This design was run with modified .lib files in place of the original ASAP7 PDK's. Gate delays, capacitances and power were changed (see the excerpt below), so these are not the results of the original ASAP7. The PDK's .lef, .gds and wire RC files are unchanged.

**src/rtl/wspr_cfg_pkg.sv**
```systemverilog
// Shared definitions for the tinywspr configuration link: byte width, default strobe
// timing and the transmitter FSM state encoding.
package wspr_cfg_pkg;

    localparam int unsigned CFG_W = 8;

    // The receiver runs cfg_valid through a 2-FF synchronizer plus an edge detector.
    localparam int unsigned SyncStages       = 2;
    localparam int unsigned DefCfgBytes      = 16;
    localparam int unsigned DefLeadCycles    = 8;
    localparam int unsigned DefSetupCycles   = SyncStages + 2;
    localparam int unsigned DefHighCycles    = SyncStages + 2;
    localparam int unsigned DefLowCycles     = SyncStages + 2;
    localparam int unsigned DefFifoDepth     = 4;

    typedef enum logic [2:0] {
        StIdle,
        StLead,
        StFetch,
        StSetup,
        StHigh,
        StLow,
        StDone
    } state_e;

    function automatic int unsigned max4(input int unsigned a, input int unsigned b,
                                         input int unsigned c, input int unsigned d);
        int unsigned m;
        m = a;
        if (b > m) m = b;
        if (c > m) m = c;
        if (d > m) m = d;
        return m;
    endfunction

endpackage

```
**src/rtl/wspr_config_tx_if.sv**
```systemverilog
// Host stream, frame control and receiver-facing pins of the config transmitter.
interface wspr_config_tx_if;
    import wspr_cfg_pkg::*;

    logic [CFG_W-1:0] in_data;
    logic             in_valid;
    logic             in_ready;
    logic             go;
    logic             stop;
    logic             busy;
    logic             done;
    logic [CFG_W-1:0] cfg_bits;
    logic             cfg_valid;
    logic             cfg_start;
    logic             rf_start;

    modport master (
        output in_data, in_valid, go, stop,
        input  in_ready, busy, done, cfg_bits, cfg_valid, cfg_start, rf_start
    );

    modport slave (
        input  in_data, in_valid, go, stop,
        output in_ready, busy, done, cfg_bits, cfg_valid, cfg_start, rf_start
    );

endinterface

```
**src/rtl/wspr_byte_fifo.sv**
```systemverilog
// Small synchronous first-word-fall-through FIFO with a synchronous flush.
module wspr_byte_fifo #(
    parameter int unsigned DEPTH = 4,
    parameter int unsigned WIDTH = 8
) (
    input  logic             clk_i,
    input  logic             rst_i,
    input  logic             flush_i,
    input  logic             push_i,
    input  logic [WIDTH-1:0] wdata_i,
    input  logic             pop_i,
    output logic [WIDTH-1:0] rdata_o,
    output logic             full_o,
    output logic             empty_o
);
    localparam int unsigned PtrW = $clog2(DEPTH);
    localparam int unsigned CntW = PtrW + 1;

    logic [WIDTH-1:0] mem_q [DEPTH];
    logic [PtrW-1:0]  wr_ptr_q, rd_ptr_q;
    logic [CntW-1:0]  cnt_q;
    logic             do_push, do_pop;

    assign full_o  = (cnt_q == CntW'(DEPTH));
    assign empty_o = (cnt_q == '0);
    assign do_push = push_i && !full_o;
    assign do_pop  = pop_i && !empty_o;
    assign rdata_o = mem_q[rd_ptr_q];

    always_ff @(posedge clk_i) begin
        if (rst_i || flush_i) begin
            wr_ptr_q <= '0;
            rd_ptr_q <= '0;
            cnt_q    <= '0;
        end else begin
            if (do_push) wr_ptr_q <= wr_ptr_q + PtrW'(1);
            if (do_pop)  rd_ptr_q <= rd_ptr_q + PtrW'(1);
            case ({do_push, do_pop})
                2'b10:   cnt_q <= cnt_q + CntW'(1);
                2'b01:   cnt_q <= cnt_q - CntW'(1);
                default: cnt_q <= cnt_q;
            endcase
        end
    end

    always_ff @(posedge clk_i) begin
        if (do_push) mem_q[wr_ptr_q] <= wdata_i;
    end

endmodule

```
**src/rtl/wspr_config_tx.sv**
```systemverilog
// Config frame transmitter: buffers host bytes and presents each one on the 8-bit bus with a
// slow valid strobe, framed by cfg_start, then raises rf_start once the frame is complete.
module wspr_config_tx
    import wspr_cfg_pkg::*;
#(
    parameter int unsigned CFG_BYTES    = DefCfgBytes,
    parameter int unsigned LEAD_CYCLES  = DefLeadCycles,
    parameter int unsigned SETUP_CYCLES = DefSetupCycles,
    parameter int unsigned HIGH_CYCLES  = DefHighCycles,
    parameter int unsigned LOW_CYCLES   = DefLowCycles,
    parameter int unsigned FIFO_DEPTH   = DefFifoDepth
) (
    input logic             clock,
    input logic             reset,
    wspr_config_tx_if.slave bus
);
    localparam int unsigned TmrMax = max4(LEAD_CYCLES, SETUP_CYCLES, HIGH_CYCLES, LOW_CYCLES);
    localparam int unsigned TmrW   = $clog2(TmrMax + 1);
    localparam int unsigned CntW   = $clog2(CFG_BYTES + 1);

    state_e           state_q, state_d;
    logic [TmrW-1:0]  tmr_q, tmr_d;
    logic [CntW-1:0]  sent_q, sent_d;
    logic [CFG_W-1:0] bits_q, bits_d;
    logic             done_q, done_d;
    logic             cfg_valid_q, cfg_start_q, rf_start_q;

    logic             fifo_push, fifo_pop, fifo_flush, fifo_full, fifo_empty;
    logic [CFG_W-1:0] fifo_rdata;
    logic             tmr_zero;

    assign fifo_push = bus.in_valid && !fifo_full;
    assign tmr_zero  = (tmr_q == '0);

    wspr_byte_fifo #(
        .DEPTH (FIFO_DEPTH),
        .WIDTH (CFG_W)
    ) u_fifo (
        .clk_i   (clock),
        .rst_i   (reset),
        .flush_i (fifo_flush),
        .push_i  (fifo_push),
        .wdata_i (bus.in_data),
        .pop_i   (fifo_pop),
        .rdata_o (fifo_rdata),
        .full_o  (fifo_full),
        .empty_o (fifo_empty)
    );

    always_comb begin
        state_d    = state_q;
        tmr_d      = tmr_q;
        sent_d     = sent_q;
        bits_d     = bits_q;
        done_d     = 1'b0;
        fifo_pop   = 1'b0;
        fifo_flush = 1'b0;

        if (bus.stop) begin
            state_d    = StIdle;
            tmr_d      = '0;
            sent_d     = '0;
            fifo_flush = 1'b1;
        end else begin
            unique case (state_q)
                StIdle, StDone: begin
                    if (bus.go) begin
                        state_d = StLead;
                        tmr_d   = TmrW'(LEAD_CYCLES - 1);
                        sent_d  = '0;
                    end
                end
                StLead: begin
                    if (tmr_zero) state_d = StFetch;
                    else          tmr_d   = tmr_q - TmrW'(1);
                end
                // No timeout: a slow source simply holds the frame open here.
                StFetch: begin
                    if (!fifo_empty) begin
                        fifo_pop = 1'b1;
                        bits_d   = fifo_rdata;
                        state_d  = StSetup;
                        tmr_d    = TmrW'(SETUP_CYCLES - 1);
                    end
                end
                StSetup: begin
                    if (tmr_zero) begin
                        state_d = StHigh;
                        tmr_d   = TmrW'(HIGH_CYCLES - 1);
                    end else begin
                        tmr_d = tmr_q - TmrW'(1);
                    end
                end
                StHigh: begin
                    if (tmr_zero) begin
                        state_d = StLow;
                        tmr_d   = TmrW'(LOW_CYCLES - 1);
                        sent_d  = sent_q + CntW'(1);
                    end else begin
                        tmr_d = tmr_q - TmrW'(1);
                    end
                end
                StLow: begin
                    if (!tmr_zero) begin
                        tmr_d = tmr_q - TmrW'(1);
                    end else if (sent_q < CntW'(CFG_BYTES)) begin
                        state_d = StFetch;
                    end else begin
                        state_d = StDone;
                        done_d  = 1'b1;
                    end
                end
                default: state_d = StIdle;
            endcase
        end
    end

    // Pin-facing outputs are decoded from the next state and registered so they never glitch.
    always_ff @(posedge clock) begin
        if (reset) begin
            state_q     <= StIdle;
            tmr_q       <= '0;
            sent_q      <= '0;
            bits_q      <= '0;
            done_q      <= 1'b0;
            cfg_valid_q <= 1'b0;
            cfg_start_q <= 1'b0;
            rf_start_q  <= 1'b0;
        end else begin
            state_q     <= state_d;
            tmr_q       <= tmr_d;
            sent_q      <= sent_d;
            bits_q      <= bits_d;
            done_q      <= done_d;
            cfg_valid_q <= (state_d == StHigh);
            cfg_start_q <= (state_d inside {StLead, StFetch, StSetup, StHigh, StLow});
            rf_start_q  <= (state_d == StDone);
        end
    end

    assign bus.in_ready  = !fifo_full;
    assign bus.busy      = (state_q != StIdle) && (state_q != StDone);
    assign bus.done      = done_q;
    assign bus.cfg_bits  = bits_q;
    assign bus.cfg_valid = cfg_valid_q;
    assign bus.cfg_start = cfg_start_q;
    assign bus.rf_start  = rf_start_q;

endmodule

```
**src/flat_wrapper.sv**
```systemverilog
// flat-port wrapper written by rule: the top's interface ports become plain ports
module wspr_config_tx_flat import wspr_cfg_pkg::*;
#(
    parameter int unsigned CFG_BYTES    = DefCfgBytes,
    parameter int unsigned LEAD_CYCLES  = DefLeadCycles,
    parameter int unsigned SETUP_CYCLES = DefSetupCycles,
    parameter int unsigned HIGH_CYCLES  = DefHighCycles,
    parameter int unsigned LOW_CYCLES   = DefLowCycles,
    parameter int unsigned FIFO_DEPTH   = DefFifoDepth
)
  (clock, reset, bus_in_data, bus_in_valid, bus_go, bus_stop, bus_in_ready, bus_busy, bus_done, bus_cfg_bits, bus_cfg_valid, bus_cfg_start, bus_rf_start);
  wspr_config_tx_if bus_i ();
  input logic clock;
  input logic reset;
  input wire logic [$bits(bus_i.in_data)-1:0] bus_in_data;
  input wire logic [$bits(bus_i.in_valid)-1:0] bus_in_valid;
  input wire logic [$bits(bus_i.go)-1:0] bus_go;
  input wire logic [$bits(bus_i.stop)-1:0] bus_stop;
  output wire logic [$bits(bus_i.in_ready)-1:0] bus_in_ready;
  output wire logic [$bits(bus_i.busy)-1:0] bus_busy;
  output wire logic [$bits(bus_i.done)-1:0] bus_done;
  output wire logic [$bits(bus_i.cfg_bits)-1:0] bus_cfg_bits;
  output wire logic [$bits(bus_i.cfg_valid)-1:0] bus_cfg_valid;
  output wire logic [$bits(bus_i.cfg_start)-1:0] bus_cfg_start;
  output wire logic [$bits(bus_i.rf_start)-1:0] bus_rf_start;
  assign bus_i.in_data = bus_in_data;
  assign bus_i.in_valid = bus_in_valid;
  assign bus_i.go = bus_go;
  assign bus_i.stop = bus_stop;
  assign bus_in_ready = bus_i.in_ready;
  assign bus_busy = bus_i.busy;
  assign bus_done = bus_i.done;
  assign bus_cfg_bits = bus_i.cfg_bits;
  assign bus_cfg_valid = bus_i.cfg_valid;
  assign bus_cfg_start = bus_i.cfg_start;
  assign bus_rf_start = bus_i.rf_start;
  wspr_config_tx #(.CFG_BYTES(CFG_BYTES), .LEAD_CYCLES(LEAD_CYCLES), .SETUP_CYCLES(SETUP_CYCLES), .HIGH_CYCLES(HIGH_CYCLES), .LOW_CYCLES(LOW_CYCLES), .FIFO_DEPTH(FIFO_DEPTH)) u_core (.clock(clock), .reset(reset), .bus(bus_i));
endmodule
```
**config.mk**
```make
export PLATFORM = asap7
export DESIGN_NAME = wspr_config_tx_flat
export DESIGN_NICKNAME = d
export VERILOG_FILES = /design/src/rtl/wspr_cfg_pkg.sv /design/src/rtl/wspr_config_tx_if.sv /design/src/rtl/wspr_byte_fifo.sv /design/src/rtl/wspr_config_tx.sv /design/src/flat_wrapper.sv
export SDC_FILE = /design/constraint.sdc
export NUM_CORES = 1
export LEC_CHECK = 0
export ABC_AREA = 1
export BC_NLDM_LIB_FILES = /design/modified/asap7sc7p5t_AO_RVT_FF_nldm_211120.lib /design/modified/asap7sc7p5t_INVBUF_RVT_FF_nldm_220122.lib /design/modified/asap7sc7p5t_OA_RVT_FF_nldm_211120.lib /design/modified/asap7sc7p5t_SIMPLE_RVT_FF_nldm_211120.lib /design/modified/asap7sc7p5t_SEQ_RVT_FF_nldm_220123.lib
export BUFFER_PORTS_ARGS = -buffer_cell BUFx2_ASAP7_75t_R
export CORE_MARGIN = 1
export CORE_UTILIZATION = 61
export CORNER = BC
export CTS_CLUSTER_SIZE = 16
export DETAILED_ROUTE_END_ITERATION = 8
export PLACE_DENSITY = 0.79
export SYNTH_ARGS = -nofsm -noshare
export SYNTH_HDL_FRONTEND = slang
export SYNTH_HIERARCHICAL = 1
export SYNTH_MINIMUM_KEEP_SIZE = 0
export SYNTH_SLANG_ARGS = --single-unit
```
**constraint.sdc**
```tcl
# times in ps, capacitances in fF
create_clock -name clock -period 370 [get_ports clock]
set_input_delay 37 -clock clock [delete_from_list [all_inputs] [get_ports clock]]
set_output_delay 37 -clock clock [all_outputs]
set_load 10 [all_outputs]
```
**asap7_excerpts/config.mk**
```make
# Excerpt of asap7/config.mk
# A value set with ?= is a default, which the design's own settings replace.
export DONT_USE_CELLS          = *x1p*_ASAP7* *xp*_ASAP7*
export DONT_USE_CELLS          += SDF* ICG*
export PLACE_DENSITY ?= 0.60
export MIN_ROUTING_LAYER       ?= M2
export MIN_CLK_ROUTING_LAYER   ?= M4
export MAX_ROUTING_LAYER       ?= M7
```
**asap7_excerpts/tech.lef**
```lef
# Excerpt of asap7/lef/asap7_tech_1x_201209.lef
LAYER M2
  TYPE ROUTING ;
  DIRECTION HORIZONTAL ;
  WIDTH 0.018 ;
  PITCH 0.045 0.036 ;
END M2
LAYER M3
  TYPE ROUTING ;
  DIRECTION VERTICAL ;
  PITCH 0.036 ;
  WIDTH 0.018 ;
END M3
LAYER M4
  TYPE ROUTING ;
  DIRECTION HORIZONTAL ;
  PITCH 0.048 ;
  WIDTH 0.024 ;
END M4
LAYER M5
  TYPE ROUTING ;
  DIRECTION VERTICAL ;
  PITCH 0.048 ;
  WIDTH 0.024 ;
END M5
LAYER M6
  TYPE ROUTING ;
  DIRECTION HORIZONTAL ;
  PITCH 0.064 ;
  WIDTH 0.032 ;
END M6
LAYER M7
  TYPE ROUTING ;
  DIRECTION VERTICAL ;
  PITCH 0.064 ;
  WIDTH 0.032 ;
  TYPE ROUTING ;
  DIRECTION VERTICAL ;
END M7
# Excerpt of asap7/lef/asap7sc7p5t_28_R_1x_220121a.lef
SITE asap7sc7p5t
  CLASS CORE ;
  SIZE 0.054 BY 0.270 ;
END asap7sc7p5t
```
**asap7_excerpts/setRC.tcl**
```tcl
# Excerpt of asap7/setRC.tcl
# Resistance in kohm and capacitance in fF, per um of wire. Final timing uses extracted values instead.
set_layer_rc -layer M2 -resistance 4.62311E-02 -capacitance 1.84542E-01
set_layer_rc -layer M3 -resistance 3.63251E-02 -capacitance 1.53955E-01
set_layer_rc -layer M4 -resistance 2.03083E-02 -capacitance 1.89434E-01
set_layer_rc -layer M5 -resistance 1.93005E-02 -capacitance 1.71593E-01
set_layer_rc -layer M6 -resistance 1.18619E-02 -capacitance 1.76146E-01
set_layer_rc -layer M7 -resistance 1.25311E-02 -capacitance 1.47030E-01
set_wire_rc -signal -resistance 3.23151E-02 -capacitance 1.73323E-01
set_wire_rc -clock -resistance 5.13971E-02 -capacitance 1.44549E-01
```
**asap7_excerpts/modified/cells.lib**
```liberty
/* modified .lib: these are not the original PDK's values */
/* An excerpt, not the whole library; the values are the modified ones that the flow read. It holds,
   for a selection of cell families, the type with the most instances after synthesis of the first
   run. Some cells of the worst setup path after layout of the first run are included. Some of that
   path's arcs have their delay table, with only the index points near the path's slews and loads.
   Where several tables fit an arc's edges, the slowest sets its delay; tables that set no delay on
   this path are left out. The other tables are samples, cut to their first index points. Units and
   nominal conditions, the same in each file, are given once. Other cells, attributes and tables are
   omitted. */
/* /design/modified/asap7sc7p5t_AO_RVT_FF_nldm_211120.lib (modified) */
library (asap7sc7p5t_AO_RVT_FF_nldm_211120) {
  delay_model : table_lookup;
  capacitive_load_unit (1,ff);
  leakage_power_unit : "1pW";
  time_unit : "1ps";
  voltage_unit : "1V";
  input_threshold_pct_fall : 50;
  input_threshold_pct_rise : 50;
  nom_voltage : 0.77;
  output_threshold_pct_fall : 50;
  output_threshold_pct_rise : 50;
  slew_lower_threshold_pct_fall : 10;
  slew_lower_threshold_pct_rise : 10;
  slew_upper_threshold_pct_fall : 90;
  slew_upper_threshold_pct_rise : 90;
  lu_table_template (delay_template_7x7_x1) {
    variable_1 : input_net_transition;
    variable_2 : total_output_net_capacitance;
  }
  cell (AOI21x1_ASAP7_75t_R) {
    area : 0.11664;
    leakage_power () {
      value : 71.9054;
    }
    pin (Y) {
      direction : output;
      function : "(!A1 * !B) + (!A2 * !B)";
      max_capacitance : 23.04;
      timing () {
        related_pin : "A1";
        timing_sense : negative_unate;
        timing_type : combinational;
        cell_rise (delay_template_7x7_x1) {
          index_1 ("5, 10, 20");
          index_2 ("0.36, 0.72, 1.44");
          values ( \
            "8.41508, 9.87616, 12.66", \
            "9.74077, 11.3651, 14.1971", \
            "11.5545, 13.4248, 16.7639" \
          );
        }
      }
    }
    pin (A1) {
      direction : input;
      capacitance : 1.2026;
    }
    pin (A2) {
      direction : input;
      capacitance : 1.05708;
    }
    pin (B) {
      direction : input;
      capacitance : 1.20437;
    }
  }
}
/* /design/modified/asap7sc7p5t_INVBUF_RVT_FF_nldm_220122.lib (modified) */
library (asap7sc7p5t_INVBUF_RVT_FF_nldm_211120) {
  lu_table_template (delay_template_7x7_x1) {
    variable_1 : input_net_transition;
    variable_2 : total_output_net_capacitance;
  }
  cell (BUFx6f_ASAP7_75t_R) {
    area : 0.1458;
    leakage_power () {
      value : 503.595;
    }
    pin (Y) {
      direction : output;
      function : "A";
      max_capacitance : 184.32;
      timing () {
        related_pin : "A";
        timing_sense : positive_unate;
        timing_type : combinational;
        cell_rise (delay_template_7x7_x1) {
          index_1 ("5, 10, 20");
          index_2 ("2.88, 5.76");
          values ( \
            "14.7571, 16.9994", \
            "16.8369, 19.0678", \
            "20.1833, 22.4401" \
          );
        }
      }
    }
    pin (A) {
      direction : input;
      capacitance : 1.37315;
    }
  }
  cell (INVx1_ASAP7_75t_R) {
    area : 0.04374;
    leakage_power () {
      value : 56.7522;
    }
    pin (Y) {
      direction : output;
      function : "!A";
      max_capacitance : 46.08;
      timing () {
        related_pin : "A";
        timing_sense : negative_unate;
        timing_type : combinational;
        cell_rise (delay_template_7x7_x1) {
          index_1 ("10, 20, 40, 80");
          index_2 ("0.72, 1.44, 2.88");
          values ( \
            "11.1761, 14.8254, 21.2741", \
            "14.6799, 19.5273, 27.1656", \
            "19.5746, 26.0027, 36.2348", \
            "26.3098, 35.1354, 48.7751" \
          );
        }
      }
    }
    pin (A) {
      direction : input;
      capacitance : 0.608507;
    }
  }
}
/* /design/modified/asap7sc7p5t_OA_RVT_FF_nldm_211120.lib (modified) */
library (asap7sc7p5t_OA_RVT_FF_nldm_211120) {
  lu_table_template (delay_template_7x7_x1) {
    variable_1 : input_net_transition;
    variable_2 : total_output_net_capacitance;
  }
  cell (OAI21x1_ASAP7_75t_R) {
    area : 0.11664;
    leakage_power () {
      value : 97.0691;
    }
    pin (Y) {
      direction : output;
      function : "(!A1 * !A2) + (!B)";
      max_capacitance : 46.08;
      timing () {
        related_pin : "A1";
        timing_sense : negative_unate;
        timing_type : combinational;
        cell_rise (delay_template_7x7_x1) {
          index_1 ("5, 10, 20");
          index_2 ("0.72, 1.44");
          values ( \
            "12.2748, 15.3595", \
            "14.6985, 17.7348", \
            "18.7435, 22.4989" \
          );
        }
      }
    }
    pin (A1) {
      direction : input;
      capacitance : 1.12768;
    }
    pin (A2) {
      direction : input;
      capacitance : 0.981817;
    }
    pin (B) {
      direction : input;
      capacitance : 1.25479;
    }
  }
}
/* /design/modified/asap7sc7p5t_SIMPLE_RVT_FF_nldm_211120.lib (modified) */
library (asap7sc7p5t_SIMPLE_RVT_FF_nldm_250407) {
  lu_table_template (delay_template_7x7) {
    variable_1 : input_net_transition;
    variable_2 : total_output_net_capacitance;
  }
  power_lut_template (power_template_7x7) {
    variable_1 : input_transition_time;
    variable_2 : total_output_net_capacitance;
  }
  cell (AND2x2_ASAP7_75t_R) {
    area : 0.08748;
    cell_leakage_power : 92.3034;
    leakage_power () {
      value : 92.3034;
    }
    pin (Y) {
      direction : output;
      function : "(A * B)";
      max_capacitance : 92.16;
      timing () {
        related_pin : "A";
        timing_sense : positive_unate;
        timing_type : combinational;
        cell_rise (delay_template_7x7) {
          index_1 ("5, 10");
          index_2 ("1.44, 2.88");
          values ( \
            "22.7227, 26.6135", \
            "24.2394, 28.1265" \
          );
        }
      }
    }
    pin (A) {
      direction : input;
      capacitance : 0.593803;
    }
    pin (B) {
      direction : input;
      capacitance : 0.605862;
    }
  }
  cell (NAND2x1_ASAP7_75t_R) {
    area : 0.08748;
    cell_leakage_power : 73.0228;
    leakage_power () {
      value : 73.0228;
    }
    pin (Y) {
      direction : output;
      function : "(!A) + (!B)";
      max_capacitance : 46.08;
      internal_power () {
        related_pin : "B";
        rise_power (power_template_7x7) {
          index_1 ("5, 10, 20");
          index_2 ("0.72, 1.44, 2.88");
          values ( \
            "0.246042, 0.269004, 0.290013", \
            "0.224405, 0.244327, 0.267498", \
            "0.216756, 0.228674, 0.244662" \
          );
        }
      }
    }
    pin (A) {
      direction : input;
      capacitance : 1.10056;
    }
    pin (B) {
      direction : input;
      capacitance : 1.10216;
    }
  }
  cell (NAND2x2_ASAP7_75t_R) {
    area : 0.1458;
    pin (Y) {
      direction : output;
      function : "(!A) + (!B)";
      max_capacitance : 92.16;
      timing () {
        related_pin : "A";
        timing_sense : negative_unate;
        timing_type : combinational;
        cell_rise (delay_template_7x7) {
          index_1 ("20, 40");
          index_2 ("2.88, 5.76, 11.52");
          values ( \
            "16.1204, 20.6436, 29.1665", \
            "21.4524, 27.3507, 36.8687" \
          );
        }
      }
    }
    pin (A) {
      direction : input;
      capacitance : 2.14107;
    }
    pin (B) {
      direction : input;
      capacitance : 2.2662;
    }
  }
  cell (NOR2x1_ASAP7_75t_R) {
    area : 0.08748;
    cell_leakage_power : 55.0475;
    leakage_power () {
      value : 55.0475;
    }
    pin (Y) {
      direction : output;
      function : "(!A * !B)";
      max_capacitance : 46.08;
      internal_power () {
        related_pin : "B";
        rise_power (power_template_7x7) {
          index_1 ("5, 10, 20");
          index_2 ("0.72, 1.44, 2.88");
          values ( \
            "0.623571, 0.637982, 0.649572", \
            "0.607549, 0.6195, 0.635249", \
            "0.604718, 0.610782, 0.620826" \
          );
        }
      }
    }
    pin (A) {
      direction : input;
      capacitance : 0.958707;
    }
    pin (B) {
      direction : input;
      capacitance : 0.971687;
    }
  }
  cell (NOR2x2_ASAP7_75t_R) {
    area : 0.1458;
    pin (Y) {
      direction : output;
      function : "(!A * !B)";
      max_capacitance : 92.16;
      timing () {
        related_pin : "B";
        timing_sense : negative_unate;
        timing_type : combinational;
        cell_fall (delay_template_7x7) {
          index_1 ("10, 20, 40, 80");
          index_2 ("5.76, 11.52, 23.04");
          values ( \
            "11.4406, 17.5905, 29.7202", \
            "14.1721, 20.4111, 32.5822", \
            "18.1196, 25.8512, 38.3545", \
            "23.4207, 33.6222, 49.2082" \
          );
        }
      }
    }
    pin (A) {
      direction : input;
      capacitance : 1.85531;
    }
    pin (B) {
      direction : input;
      capacitance : 1.95939;
    }
  }
  cell (NOR3x1_ASAP7_75t_R) {
    area : 0.16038;
    pin (Y) {
      direction : output;
      function : "(!A * !B * !C)";
      max_capacitance : 46.08;
      timing () {
        related_pin : "A";
        timing_sense : negative_unate;
        timing_type : combinational;
        cell_rise (delay_template_7x7) {
          index_1 ("10, 20");
          index_2 ("0.72, 1.44, 2.88");
          values ( \
            "7.09129, 8.92907, 12.4252", \
            "8.60371, 11.0229, 15.0322" \
          );
        }
      }
    }
    pin (A) {
      direction : input;
      capacitance : 1.263;
    }
    pin (B) {
      direction : input;
      capacitance : 1.22891;
    }
    pin (C) {
      direction : input;
      capacitance : 1.19434;
    }
  }
  cell (XOR2x2_ASAP7_75t_R) {
    area : 0.16038;
    cell_leakage_power : 138.794;
    leakage_power () {
      value : 138.794;
    }
    pin (Y) {
      direction : output;
      function : "(A * !B) + (!A * B)";
      max_capacitance : 92.16;
      timing () {
        related_pin : "B";
        timing_sense : positive_unate;
        timing_type : combinational;
        when : "!A";
        cell_fall (delay_template_7x7) {
          index_1 ("10, 20, 40, 80");
          index_2 ("2.88, 5.76");
          values ( \
            "25.9203, 30.7933", \
            "28.5965, 33.4696", \
            "33.1737, 38.1263", \
            "40.0745, 45.1764" \
          );
        }
      }
    }
    pin (A) {
      direction : input;
      capacitance : 1.0257;
    }
    pin (B) {
      direction : input;
      capacitance : 1.11419;
    }
  }
}
/* /design/modified/asap7sc7p5t_SEQ_RVT_FF_nldm_220123.lib (modified) */
library (asap7sc7p5t_SEQ_RVT_FF_nldm_220123) {
  lu_table_template (delay_template_7x7) {
    variable_1 : input_net_transition;
    variable_2 : total_output_net_capacitance;
  }
  power_lut_template (passive_power_template_7x1) {
    variable_1 : input_transition_time;
  }
  cell (DFFHQNx1_ASAP7_75t_R) {
    area : 0.2916;
    leakage_power () {
      value : 180.838;
    }
    pin (QN) {
      direction : output;
      function : "IQN";
      max_capacitance : 46.08;
      timing () {
        related_pin : "CLK";
        timing_sense : non_unate;
        timing_type : rising_edge;
        cell_rise (delay_template_7x7) {
          index_1 ("10, 20, 40");
          index_2 ("5.76, 11.52");
          values ( \
            "51.613, 67.1053", \
            "54.1151, 69.5934", \
            "57.7128, 73.1909" \
          );
        }
      }
    }
    pin (CLK) {
      direction : input;
      capacitance : 0.475029;
      internal_power () {
        when : "(!D * !QN)";
        fall_power (passive_power_template_7x1) {
          index_1 ("5, 10");
          values ( \
            "0.788333, 0.78197" \
          );
        }
      }
    }
    pin (D) {
      direction : input;
      capacitance : 0.565429;
    }
    ff (IQN,IQNN) {
      clocked_on : "CLK";
      next_state : "!D";
    }
  }
}
```
# results with the modified .lib
The excerpt's cells in the synthesized netlist of the first run
Instances and area
  NOR2x1: count 130, total area 11.372 um2
  INVx1: count 75, total area 3.280 um2
  DFFHQNx1: count 65, total area 18.954 um2
  NAND2x1: count 45, total area 3.937 um2
  OAI21x1: count 27, total area 3.149 um2
  NOR3x1: count 15, total area 2.406 um2
  NOR2x2: count 15, total area 2.187 um2
  AOI21x1: count 12, total area 1.400 um2
  NAND2x2: count 11, total area 1.604 um2
  XOR2x2: count 5, total area 0.802 um2
  BUFx6f: count 5, total area 0.729 um2
  AND2x2: count 3, total area 0.262 um2
  other types (15): count 50, total area 5.220 um2
  total: count 458, total area 55.302 um2

Slew, load and delay along the final worst setup path of the first run
With extracted wires. A load is pins plus wire; the timer also models wire resistance, so a delay can differ from the table's value at that load.
Launch
  path type: flip-flop to flip-flop
  clock arrival at the launching flip-flop: 61.8 ps
Arc by arc
  DFFHQNx1: timing arc CLK to QN, edges rise to rise, input wire delay 0.0 ps, input slew 33.2 ps, load 6.42 fF, cell delay 58.0 ps, output arrival 119.7 ps
  INVx1: timing arc A to Y, edges rise to fall, input wire delay 0.6 ps, input slew 45.6 ps, load 2.26 fF, cell delay 28.5 ps, output arrival 148.9 ps
  NOR2x1: timing arc A to Y, edges fall to rise, input wire delay 0.1 ps, input slew 36.6 ps, load 2.87 fF, cell delay 17.0 ps, output arrival 166.0 ps
  INVx1: timing arc A to Y, edges rise to fall, input wire delay 0.2 ps, input slew 22.0 ps, load 2.12 fF, cell delay 21.1 ps, output arrival 187.3 ps
  NAND2x2: timing arc A to Y, edges fall to rise, input wire delay 0.1 ps, input slew 26.8 ps, load 3.19 fF, cell delay 18.4 ps, output arrival 205.8 ps
  NOR2x2: timing arc B to Y, edges rise to fall, input wire delay 0.2 ps, input slew 20.5 ps, load 19.29 fF, cell delay 26.7 ps, output arrival 232.7 ps
  INVx1: timing arc A to Y, edges fall to rise, input wire delay 0.8 ps, input slew 52.7 ps, load 0.98 fF, cell delay 24.3 ps, output arrival 257.8 ps
  NOR2x1: timing arc A to Y, edges rise to fall, input wire delay 0.0 ps, input slew 29.0 ps, load 3.47 fF, cell delay 18.4 ps, output arrival 276.2 ps
  XOR2x2: timing arc B to Y, edges fall to fall, input wire delay 0.3 ps, input slew 23.1 ps, load 2.89 fF, cell delay 29.2 ps, output arrival 305.7 ps
  INVx1: timing arc A to Y, edges fall to rise, input wire delay 0.1 ps, input slew 14.2 ps, load 1.10 fF, cell delay 14.8 ps, output arrival 320.7 ps
  NOR2x1: timing arc B to Y, edges rise to fall, input wire delay 0.1 ps, input slew 17.9 ps, load 1.46 fF, cell delay 9.8 ps, output arrival 330.6 ps
  NOR3x1: timing arc A to Y, edges fall to rise, input wire delay 0.2 ps, input slew 17.4 ps, load 0.91 fF, cell delay 8.8 ps, output arrival 339.6 ps
End of the path
  arrival: 339.7 ps
  data required time: 424.7 ps
  slack: 85.0 ps

# results with the modified .lib
==> out/results.txt, run 1 <==
Setup TNS -> 0 ps
First-pass GRT wire length -> 1.365 mm
CTS H-tree depth -> 3
Antenna viol nets, final -> 0
Leakage power -> 0.04270 uW
Postcts setup bufs -> 0
Post-synth cell types -> 27
Worst-Margin Slew -> 200.4 ps
Hold path startpoint -> bus_in_data[2]
Routed WL -> 792 um
Reg2Reg Capture Point -> u_core/u_fifo/cnt_q[0]
Peak VDD IR -> 2.893 mV
Pwr per Cell Area -> 10,160 nW/um^2
Hold Vio Cnt, Final -> 0
Die Y -> 11.52 um
Final HPWL DP -> 613.7 um
Drt pass-1 iters -> 3
TritonCTS clock tree -> built
Tcrit/Tclk final -> 77.03%
1st-iter DRT viols -> 80
Seq/Total Area, Yosys -> 34.27%
Syn Nets -> 471
WP data arrival -> 340 ps
Critical path cell sequence -> INVx1 > NOR2x1 > INVx1 > NAND2x2 > NOR2x2 > INVx1 > NOR2x1 > XOR2x2 > INVx1 > NOR2x1 > NOR3x1
Root buffer cell -> BUFx2
Cts hold-fix bufs -> 8
Nets -> 507
Reg-to-Reg Start -> u_core/u_fifo/cnt_q[2]
Main area contributors after synthesis -> DFFHQNx1, NOR2x1, NAND2x1
CP Class -> flip-flop to flip-flop
Hold Path Stages -> 4
Relative slew slack -> 37.38%
Share of cells above drive strength 1 -> 21.24%
R2R depth -> 11
Via count -> 3,326
CTS buffer count -> 9
Unrepaired setup endpoints after global routing -> no
Layout overhead on the synthesized area -> 8.120%
Post-Syn Area per Cell -> 0.1207 sq um
Fillers -> 506
Pins Over Slew Limit -> 0
Synth warn -> 34
Post_cts resized -> 0
Post-synthesis simple-gate area fraction -> 40.84%
Main combinational cell family by area after synthesis -> simple AND/OR/NAND/NOR gates
Most frequent cells in the layout -> NOR2x1, INVx1, DFFHQNx1
Final WS setup -> 85.01 ps
Routability cong. -> 0.5309
# IOs -> 27
Max Cap Viol -> 0
WHS Endpoint -> u_core/u_fifo/mem_q[0][2]
Worst min-delay path class -> input port to flip-flop
Worst-Skew Late Latency -> 63 ps
Vias in the first global route -> 3,211
FF-to-FF setup slack -> 85 ps
Post-synth top area cell -> DFFHQNx1
Cell mode on critical path -> INVx1
Clock Skews -> 5.920 ps
Fmax -> 3509 MHz
Drt via density -> 5.866
Row cnt -> 34
Slowest CP cell -> DFFHQNx1
CTS clk-pin slew, worst paths -> 36 ps
Crit. End Element -> flip-flop
Adder-cell share of the synthesized area -> 0%
Sink Count -> 65
Pre-CTS WS -> 81.33 ps
Startpoint Class -> flip-flop
Largest net degree at the start of global routing -> 33
Core area -> 86.75 sq um
Seq cells post-synth -> 65
ANT cells -> 0
Most common cell after layout, fill and taps aside -> NOR2x1
XOR/XNOR Fraction of Synth Area -> 1.740%
Clk buf depth -> 2
Die Span X -> 11.52 um
Mapped Cells -> 458
Initial cell density of the core -> 63.75%
Critical Path Max Stage Delay -> 58 ps
GRT Total Usage -> 7.761%
Outcome -> complete, no violations
Yosys top cell area share -> 34.27%
Total Die Area -> 132.7 sq um
CP Max Fanout -> 18
WL/cell -> 1.397 um
Grt total ovfl -> 0
Worst EP required -> 425 ps
Synthesized area -> 55.30 sq um
Compound-gate portion of the synthesized area -> 13.52%
PortBufs -> 26
# setup viols final -> 0
Fin crit period -> 285.0 ps
DRC Markers -> 0
==> worst max-delay path: cells and delay by family, from the launching register on <==
kind | cells | cell delay [ps]
XOR/XNOR | 1 | 29
buffers and inverters | 4 | 89
flip-flops | 1 | 58
AND/OR/NAND/NOR | 6 | 99
==> cells in the mapped netlist <==
| cell | count |
|---|---|
| NOR2x1 | 130 |
| INVx1 | 75 |
| DFFHQNx1 | 65 |
| NAND2x1 | 45 |
| OAI21x1 | 27 |
| NOR2x2 | 15 |
| NOR3x1 | 15 |
| AOI21x1 | 12 |
| AO21x1 | 11 |
| NAND2x2 | 11 |
| OA21x2 | 9 |
| AO22x1 | 8 |
| BUFx6f | 5 |
| XOR2x2 | 5 |
| INVx2 | 4 |
| AND2x2 | 3 |
| BUFx2 | 3 |
| INVx3 | 3 |
| NAND3x1 | 3 |
| INVx5 | 2 |
| AND2x4 | 1 |
| AND3x1 | 1 |
| AND4x1 | 1 |
| BUFx12f | 1 |
| BUFx3 | 1 |
| INVx4 | 1 |
| XNOR2x2 | 1 |
==> metrics by stage <==
step	instance area, sq um	cells	hold slack, ps	util, %	total power [uW]
after global routing	59.79	567	6.637	68.92	625.6
final	59.79	567	10.50	68.92	607.3
after global placement	57.88	542	37.68	66.72	470.7
after detailed placement	57.88	542	38.22	66.72	472.5
after CTS	59.72	566	1.818	68.84	608.9
after floorplan	55.30	458	36.62	-	457.8
==> sequential cells by signal, summed over array words and instances (netlist names), named ones only <==
register	flops
u_core/u_fifo/mem_q	32
u_core/bus.cfg_bits	8
u_core/sent_q	5
u_core/tmr_q	4
u_core/state_q	3
u_core/u_fifo/cnt_q	3
u_core/u_fifo/rd_ptr_q	2
u_core/u_fifo/wr_ptr_q	2
u_core/bus.cfg_start	1
u_core/bus.cfg_valid	1
u_core/bus.done	1
u_core/bus.rf_start	1
==> cell families (layout without fill, tap and decap cells) <==
family                    count (synthesis)  after routing
and+or+nand+nor                         225            225
buffers and inverters                    95            136
AOI/OAI and AO/OA                        67             67
DFF                                      65             65
xor gates and xnor gates                  6              6
==> report_power, final <==
part / internal, uW / switching (uW)
Clock: 43.3 / 101
Sequential: 332 / 20.7
Combinational: 45.3 / 65.4
==> final cells by class <==
type                            instances  area, sq um  area share (%)
Multi-Input combinational cell        298        31.03           51.89
Sequential cell                        65        18.95           31.70
Inverter                               85        4.024           6.730
Timing Repair Buffer                   35        2.552           4.267
Tap cell                               68        1.983           3.316
Clock buffer                           10       0.7290           1.219
Clock inverter                          6       0.5249          0.8778
==> metal layers <==
| layer | wire length [um] | up-vias | global-route usage, % | part of all wire (%) |
|---|---|---|---|---|
| M4 | 51 | 20 | 2.451 | 6.4 |
| M6 | 0 | 0 | 0 | 0 |
| M7 | 0 | - | 0 | 0 |
| M1 | - | 1450 | - | - |
| M2 | 361 | 1765 | 18.75 | 46 |
| M3 | 357 | 91 | 14.24 | 45 |
| M5 | 22 | 0 | 2.658 | 2.8 |
==> worst max-delay path by stage <==
stage                                      start                         to  slack [ps]
after floorplan           u_core/u_fifo/cnt_q[0]  u_core/u_fifo/mem_q[1][6]          45
after global placement    u_core/u_fifo/cnt_q[2]     u_core/u_fifo/cnt_q[0]          85
after detailed placement  u_core/u_fifo/cnt_q[2]     u_core/u_fifo/cnt_q[0]          81
after CTS                 u_core/u_fifo/cnt_q[2]     u_core/u_fifo/cnt_q[0]          85
after global routing      u_core/u_fifo/cnt_q[2]     u_core/u_fifo/cnt_q[0]          74
final                     u_core/u_fifo/cnt_q[2]     u_core/u_fifo/cnt_q[0]          85
(Power assumes the default switching activity.)
==> run 2: changes to the inputs <==
--- a/config.mk
+++ b/config.mk
@@ -9,11 +9,11 @@
 export BC_NLDM_LIB_FILES = /design/modified/asap7sc7p5t_AO_RVT_FF_nldm_211120.lib /design/modified/asap7sc7p5t_INVBUF_RVT_FF_nldm_220122.lib /design/modified/asap7sc7p5t_OA_RVT_FF_nldm_211120.lib /design/modified/asap7sc7p5t_SIMPLE_RVT_FF_nldm_211120.lib /design/modified/asap7sc7p5t_SEQ_RVT_FF_nldm_220123.lib
 export BUFFER_PORTS_ARGS = -buffer_cell BUFx2_ASAP7_75t_R
 export CORE_MARGIN = 1
-export CORE_UTILIZATION = 61
+export CORE_UTILIZATION = 55
 export CORNER = BC
 export CTS_CLUSTER_SIZE = 16
 export DETAILED_ROUTE_END_ITERATION = 8
-export PLACE_DENSITY = 0.79
+export PLACE_DENSITY = 0.75
 export SYNTH_ARGS = -nofsm -noshare
 export SYNTH_HDL_FRONTEND = slang
 export SYNTH_HIERARCHICAL = 1
==> constraint.sdc (replaced) <==
# times in ps, capacitances in fF
create_clock -name clock -period 255 [get_ports clock]
set_input_delay 25.5 -clock clock [delete_from_list [all_inputs] [get_ports clock]]
set_output_delay 25.5 -clock clock [all_outputs]
set_load 10 [all_outputs]
# results with the modified .lib
==> run 2 against run 1 <==
Design area is 4.6% higher. Worst hold slack got worse by 7.9 ps. Count of clock-buffer cells in the layout unchanged. Non-clock buffer count rose by 21. Global-route usage decreased by 0.36 points. Maximum frequency increased by 17%. Core utilization is 4.5 points lower. Via count up 1.3%. Critical path type unchanged. Critical endpoint is now u_core/u_fifo/mem_q[1][4].
==> out/results.txt, run 2 (synthesis results as in run 1) <==
Drt via density -> 5.693
Largest net degree at the start of global routing -> 33
TritonCTS clock tree -> built
Hold slack final -> 2.606 ps
Seq pwr share -> 55.7%
Routed WL -> 830 um
1st-iter DRT viols -> 83
Final HPWL DP -> 636.2 um
Peak VDD IR -> 4.774 mV
CTS clk-pin slew, worst paths -> 34 ps
ANT cells -> 0
Grt total ovfl -> 0
Die Y -> 12.03 um
CP Class -> flip-flop to flip-flop
Util after Layout -> 64.43%
Initial cell density of the core -> 56.95%
CTS buffer count -> 9
Relative slew slack -> 76.45%
Row cnt -> 36
Share of cells above drive strength 1 -> 25.96%
Comb power frac -> 18.2%
Fin crit period -> 243.7 ps
WL/cell -> 1.402 um
Vias in the first global route -> 3,210
Clk buf depth -> 2
Fmax -> 4104 MHz
Most common cell after layout, fill and taps aside -> NOR2x1
NetSw -> 281.1 uW
Core area -> 97.10 sq um
Worst EP required -> 304 ps
Max FFs per register -> 32
Crit. End Element -> flip-flop
Tcrit/Tclk final -> 95.56%
Pwr per Cell Area -> 14,670 nW/um^2
CP Max Fanout -> 16
Leakage power -> 0.04799 uW
Setup TNS -> 0 ps
Drt pass-1 iters -> 2
DRC Markers -> 0
Final WS setup -> 11.33 ps
Worst-Skew Late Latency -> 64 ps
CTS H-tree depth -> 3
Routability cong. -> 0.5232
Switch share -> 30.62%
Unrepaired setup endpoints after global routing -> yes
PortBufs -> 26
WP data arrival -> 293 ps
Startpoint Class -> flip-flop
Outcome -> complete, no violations
Layout overhead on the synthesized area -> 13.13%
Hold Vio Cnt, Final -> 0
Clock power share -> 26.1%
Via count -> 3,370
GRT Total Usage -> 7.400%
Worst-Margin Slew -> 75.37 ps
Pins Over Slew Limit -> 0
Most frequent cells in the layout -> NOR2x1, INVx1, DFFHQNx1
First-pass GRT wire length -> 1.430 mm
Largest register by flop count -> u_core/u_fifo/mem_q
Nets -> 528
Max Cap Viol -> 0
# setup viols final -> 0
Total Die Area -> 144.6 sq um
Pre-CTS WS -> 12.88 ps
Sink Count -> 65
Overall Power -> 917.9 uW
Root buffer cell -> BUFx2
Worst min-delay path class -> input port to flip-flop
Die Span X -> 12.03 um
Internal power component -> 636.8 uW
# IOs -> 27
Clock Skews -> 5.721 ps
Antenna viol nets, final -> 0
## run 2: changes by cell type in the layout (fill, tap and decap cells not counted), moves of 2 or more
cell	previous run	this run
BUFx2	45	53
DFFHQNx2	0	5
BUFx3	0	10
INVx1	75	72
DFFHQNx1	65	60
INVx3	6	4
CKINVDCx5p33	0	2
INVx2	4	6
## run 2: through the flow
step / cells / area (sq um)
finish: 592 / 62.56
global route: 592 / 62.56
CTS: 589 / 62.30
detailed placement: 555 / 59.05
global placement: 555 / 59.05
floorplan: 458 / 55.51
## run 2: timing repair
| action | in CTS | in global routing |
|---|---|---|
| setup buffers | 2 | 0 |
| gates resized for setup | 2 | 2 |
| setup endpoints to repair | 1 | 4 |
| hold buffers | 16 | 3 |
| endpoints found under the hold margin | 34 | 5 |
## run 2: layout make-up
class	instances	area [sq um]
inverters	85	4.126
well taps	72	2.100
clock buffers	10	0.8894
clock inverters	6	0.9914
repair buffers	56	4.345
fillers	546	34.54
flip-flops and latches	65	19.03
multi-input cells	298	31.08
## run 2: power by group through the flow
stage	clock, uW	combinational [uW]	sequential, uW
2_1_floorplan	0	141	524
3_3_place_gp	0	159	526
3_5_place_dp	0	161	527
4_1_cts	242	167	511
5_1_grt	254	178	514
6_report	239	167	511
## run 2: metal layers
| layer | global-route usage (%) | wire, um |
|---|---|---|
| M3 | 14.36 | 397 |
| M6 | 0 | 0 |
| M5 | 2.385 | 24 |
| M2 | 17.38 | 360 |
| M7 | 0 | 0 |
| M4 | 1.982 | 48 |
## run 2: path summary, 6_finish.rpt
check | startpoint | end | slack (ps) | cells after the start
worst min-delay path | bus_go | u_core/tmr_q[3] | 3 | 6
worst max-delay path | u_core/u_fifo/cnt_q[0] | u_core/u_fifo/mem_q[1][4] | 11 | 10
worst max register to register | u_core/u_fifo/cnt_q[0] | u_core/u_fifo/mem_q[1][4] | 11 | 10
worst min register to register | u_core/u_fifo/mem_q[3][4] | u_core/u_fifo/mem_q[3][4] | 40 | 1
## run 2: critical path: stages, from the launching register on
cell	delay [ps]
DFFHQNx2	50
NAND2x2	21
NOR2x2	15
INVx6	12
AND2x4	24
INVx1	16
NOR2x2	15
NAND2x2	14
NOR2x2	30
NAND2x1	15
OAI21x1	12
==> run 3: changes to the inputs <==
--- a/config.mk
+++ b/config.mk
@@ -8,7 +8,7 @@
 export ABC_AREA = 1
 export BC_NLDM_LIB_FILES = /design/modified/asap7sc7p5t_AO_RVT_FF_nldm_211120.lib /design/modified/asap7sc7p5t_INVBUF_RVT_FF_nldm_220122.lib /design/modified/asap7sc7p5t_OA_RVT_FF_nldm_211120.lib /design/modified/asap7sc7p5t_SIMPLE_RVT_FF_nldm_211120.lib /design/modified/asap7sc7p5t_SEQ_RVT_FF_nldm_220123.lib
 export BUFFER_PORTS_ARGS = -buffer_cell BUFx2_ASAP7_75t_R
-export CORE_MARGIN = 1
+export CORE_MARGIN = 2.5
 export CORE_UTILIZATION = 55
 export CORNER = BC
 export CTS_CLUSTER_SIZE = 16
# results with the modified .lib
==> run 3 against run 2 <==
Sequential power is essentially flat. Setup slack gained 0.85 ps. Combinational power is essentially flat. Design area shrank 0.75%. Global-route usage shrank 2.5 points. Non-clock buffer count shrank 1. Count of clock-buffer cells in the layout grew 2. Sequential share of layout area grew 0.23 points. Register-to-register slack is essentially flat. Maximum frequency grew 0.35%. Worst hold slack gained 1.4 ps. Clock skew shrank 0.77 ps.
==> out/results.txt, run 3 (synthesis results as in run 1) <==
Share of cells above drive strength 1 -> 25.68%
Worst EP required -> 314 ps
Pins Over Slew Limit -> 0
Worst min-delay path class -> input port to flip-flop
Die Span X -> 15.03 um
GR M2 Demand/Resource -> 11.22%
Reg2Reg Capture Point -> u_core/u_fifo/mem_q[3][0]
M4 Use GR -> 1.605%
Most common cell after layout, fill and taps aside -> NOR2x1
Pwr per Cell Area -> 14,780 nW/um^2
WP data arrival -> 301 ps
Worst-Skew Late Latency -> 62 ps
PortBufs -> 26
Via count -> 3,322
# IOs -> 27
Drt pass-1 iters -> 2
Initial cell density of the core -> 57.26%
# setup viols final -> 0
Outcome -> complete, no violations
Placed Area -> 59.05 sq um
Die Y -> 15.03 um
Max FFs per register -> 32
Core area -> 96.58 sq um
Grt total ovfl -> 0
Largest register by flop count -> u_core/u_fifo/mem_q
Cell mode on critical path -> NOR2x2
GRT Max-Usage Layer -> M2
Root buffer cell -> BUFx2
Critical path's top delay family -> simple AND/OR/NAND/NOR gates
Critical path cell sequence -> NAND2x2 > NOR2x2 > INVx6 > AND2x4 > INVx1 > NOR2x2 > NAND2x2 > NOR2x2 > NAND2x1 > OAI21x1
Switch share -> 28.84%
Clk buf depth -> 2
FF-to-FF setup slack -> 12 ps
1st-iter DRT viols -> 28
WL/cell -> 1.468 um
Nets -> 527
Most frequent cells in the layout -> NOR2x1, INVx1, DFFHQNx1
Vias in the first global route -> 3,227
Seq pwr share -> 55.7%
CP Class -> flip-flop to flip-flop
Routed WL -> 866 um
Fin crit period -> 242.8 ps
Comb power frac -> 18.4%
WHS Endpoint -> u_core/tmr_q[3]
R2R depth -> 10
M2 Wirelength -> 379 um
Unrepaired setup endpoints after global routing -> yes
GR Util M3 -> 9.139%
Leakage power -> 0.04790 uW
CP Max Fanout -> 17
Drt via density -> 5.631
Final HPWL DP -> 668.2 um
Tcrit/Tclk final -> 95.22%
Crit. End Element -> flip-flop
Antenna viol nets, final -> 0
Worst path bufs/invs -> 2
Hold Vio Cnt, Final -> 0
Largest net degree at the start of global routing -> 33
CTS H-tree depth -> 3
Total Die Area -> 225.8 sq um
Startpoint Class -> flip-flop
Hold Path Stages -> 6
Worst-Margin Slew -> 75.58 ps
TritonCTS clock tree -> built
Routability cong. -> 0.5183
Setup TNS -> 0 ps
Internal power component -> 652.9 uW
Final instance area -> 62.10 sq um
Clock Skews -> 4.949 ps
Sink Count -> 65
ANT cells -> 0
M4 WL -> 56 um
Layout overhead on the synthesized area -> 12.29%
Row cnt -> 36
Hold path startpoint -> bus_go
DR WL M3 -> 400 um
GRT Total Usage -> 4.901%
CTS buffer count -> 9
Critical Path Max Stage Delay -> 49 ps
NetSw -> 264.6 uW
Reg-to-Reg Start -> u_core/u_fifo/cnt_q[1]
DRC Markers -> 0
First-pass GRT wire length -> 1.450 mm
Slowest CP cell -> DFFHQNx2
Clock power share -> 25.9%
Fmax -> 4118 MHz
Peak VDD IR -> 4.142 mV
Max Cap Viol -> 0
CTS clk-pin slew, worst paths -> 31 ps
Relative slew slack -> 76.38%
## run 3: changes by cell type in the layout (fill, tap and decap cells not counted), sizes merged
cell / delta
INV: -1
BUF: +1
CKINVDC: -2
## run 3: repair_timing
item | 4_1_cts | 5_1_grt
hold buffers | 17 | 2
pin swaps | 0 | 0
resized for setup | 2 | 3
setup buffers | 1 | 0
gates cloned | 0 | 0
setup endpoints to repair | 1 | 7
hold endpoints to repair | 35 | 4
## run 3: worst min-delay path, stage by stage
cell	delay, ps
BUFx2	15
NOR2x1	11
NOR2x2	8
NOR2x1	6
NOR2x1	6
NOR2x1	5
## run 3: stage by stage
| stage | util [%] | std cells | hold slack, ps | setup slack (ps) | power (uW) |
|---|---|---|---|---|---|
| 6_report | 64.30 | 590 | 4.007 | 12.19 | 917.6 |
| 5_1_grt | 64.30 | 590 | 2.523 | -2.511 | 947.1 |
| 4_1_cts | 64.07 | 588 | 0.2917 | 0.6523 | 921.8 |
| 3_5_place_dp | 61.14 | 555 | 38.07 | 12.36 | 689.3 |
| 3_3_place_gp | 61.14 | 555 | 37.67 | 18.02 | 686.0 |
| 2_1_floorplan | - | 458 | 28.13 | -5.263 | 664.8 |
## run 3: how the worst max path moves through the flow
stage                                 startpoint                         to  slack [ps]  depth (start not counted)
after floorplan           u_core/u_fifo/cnt_q[0]  u_core/u_fifo/mem_q[1][6]          -5                         11
after CTS                      u_core/state_q[1]                   bus_busy         0.7                          5
final                     u_core/u_fifo/cnt_q[1]  u_core/u_fifo/mem_q[3][0]          12                         10
after global placement    u_core/u_fifo/cnt_q[1]  u_core/u_fifo/mem_q[3][6]          18                         10
after global routing      u_core/u_fifo/cnt_q[1]  u_core/u_fifo/mem_q[3][2]          -3                         10
after detailed placement  u_core/u_fifo/cnt_q[1]  u_core/u_fifo/mem_q[3][0]          12                         10
## run 3: layout make-up
class,instances,area (sq um)
sequential,65,19.03
multi-input combinational,298,31.08
inverter,85,4.126
clock buffer,12,1.196
fill,570,34.48
timing repair buffer,55,4.287
tap,72,2.100
clock inverter,3,0.2770
## run 3: power groups by stage
stage,clock network (uW),registers (uW),logic [uW]
CTS,242,511,168
global placement,0,526,160
finish,238,511,169
floorplan,0,524,141
detailed placement,0,527,162
global route,255,514,179
## run 3: per-layer routing
metal	up-vias	share of wire [%]
M7	-	0
M2	1704	44
M1	1489	-
M4	26	6.5
M6	0	0
M5	0	3.5
M3	103	46
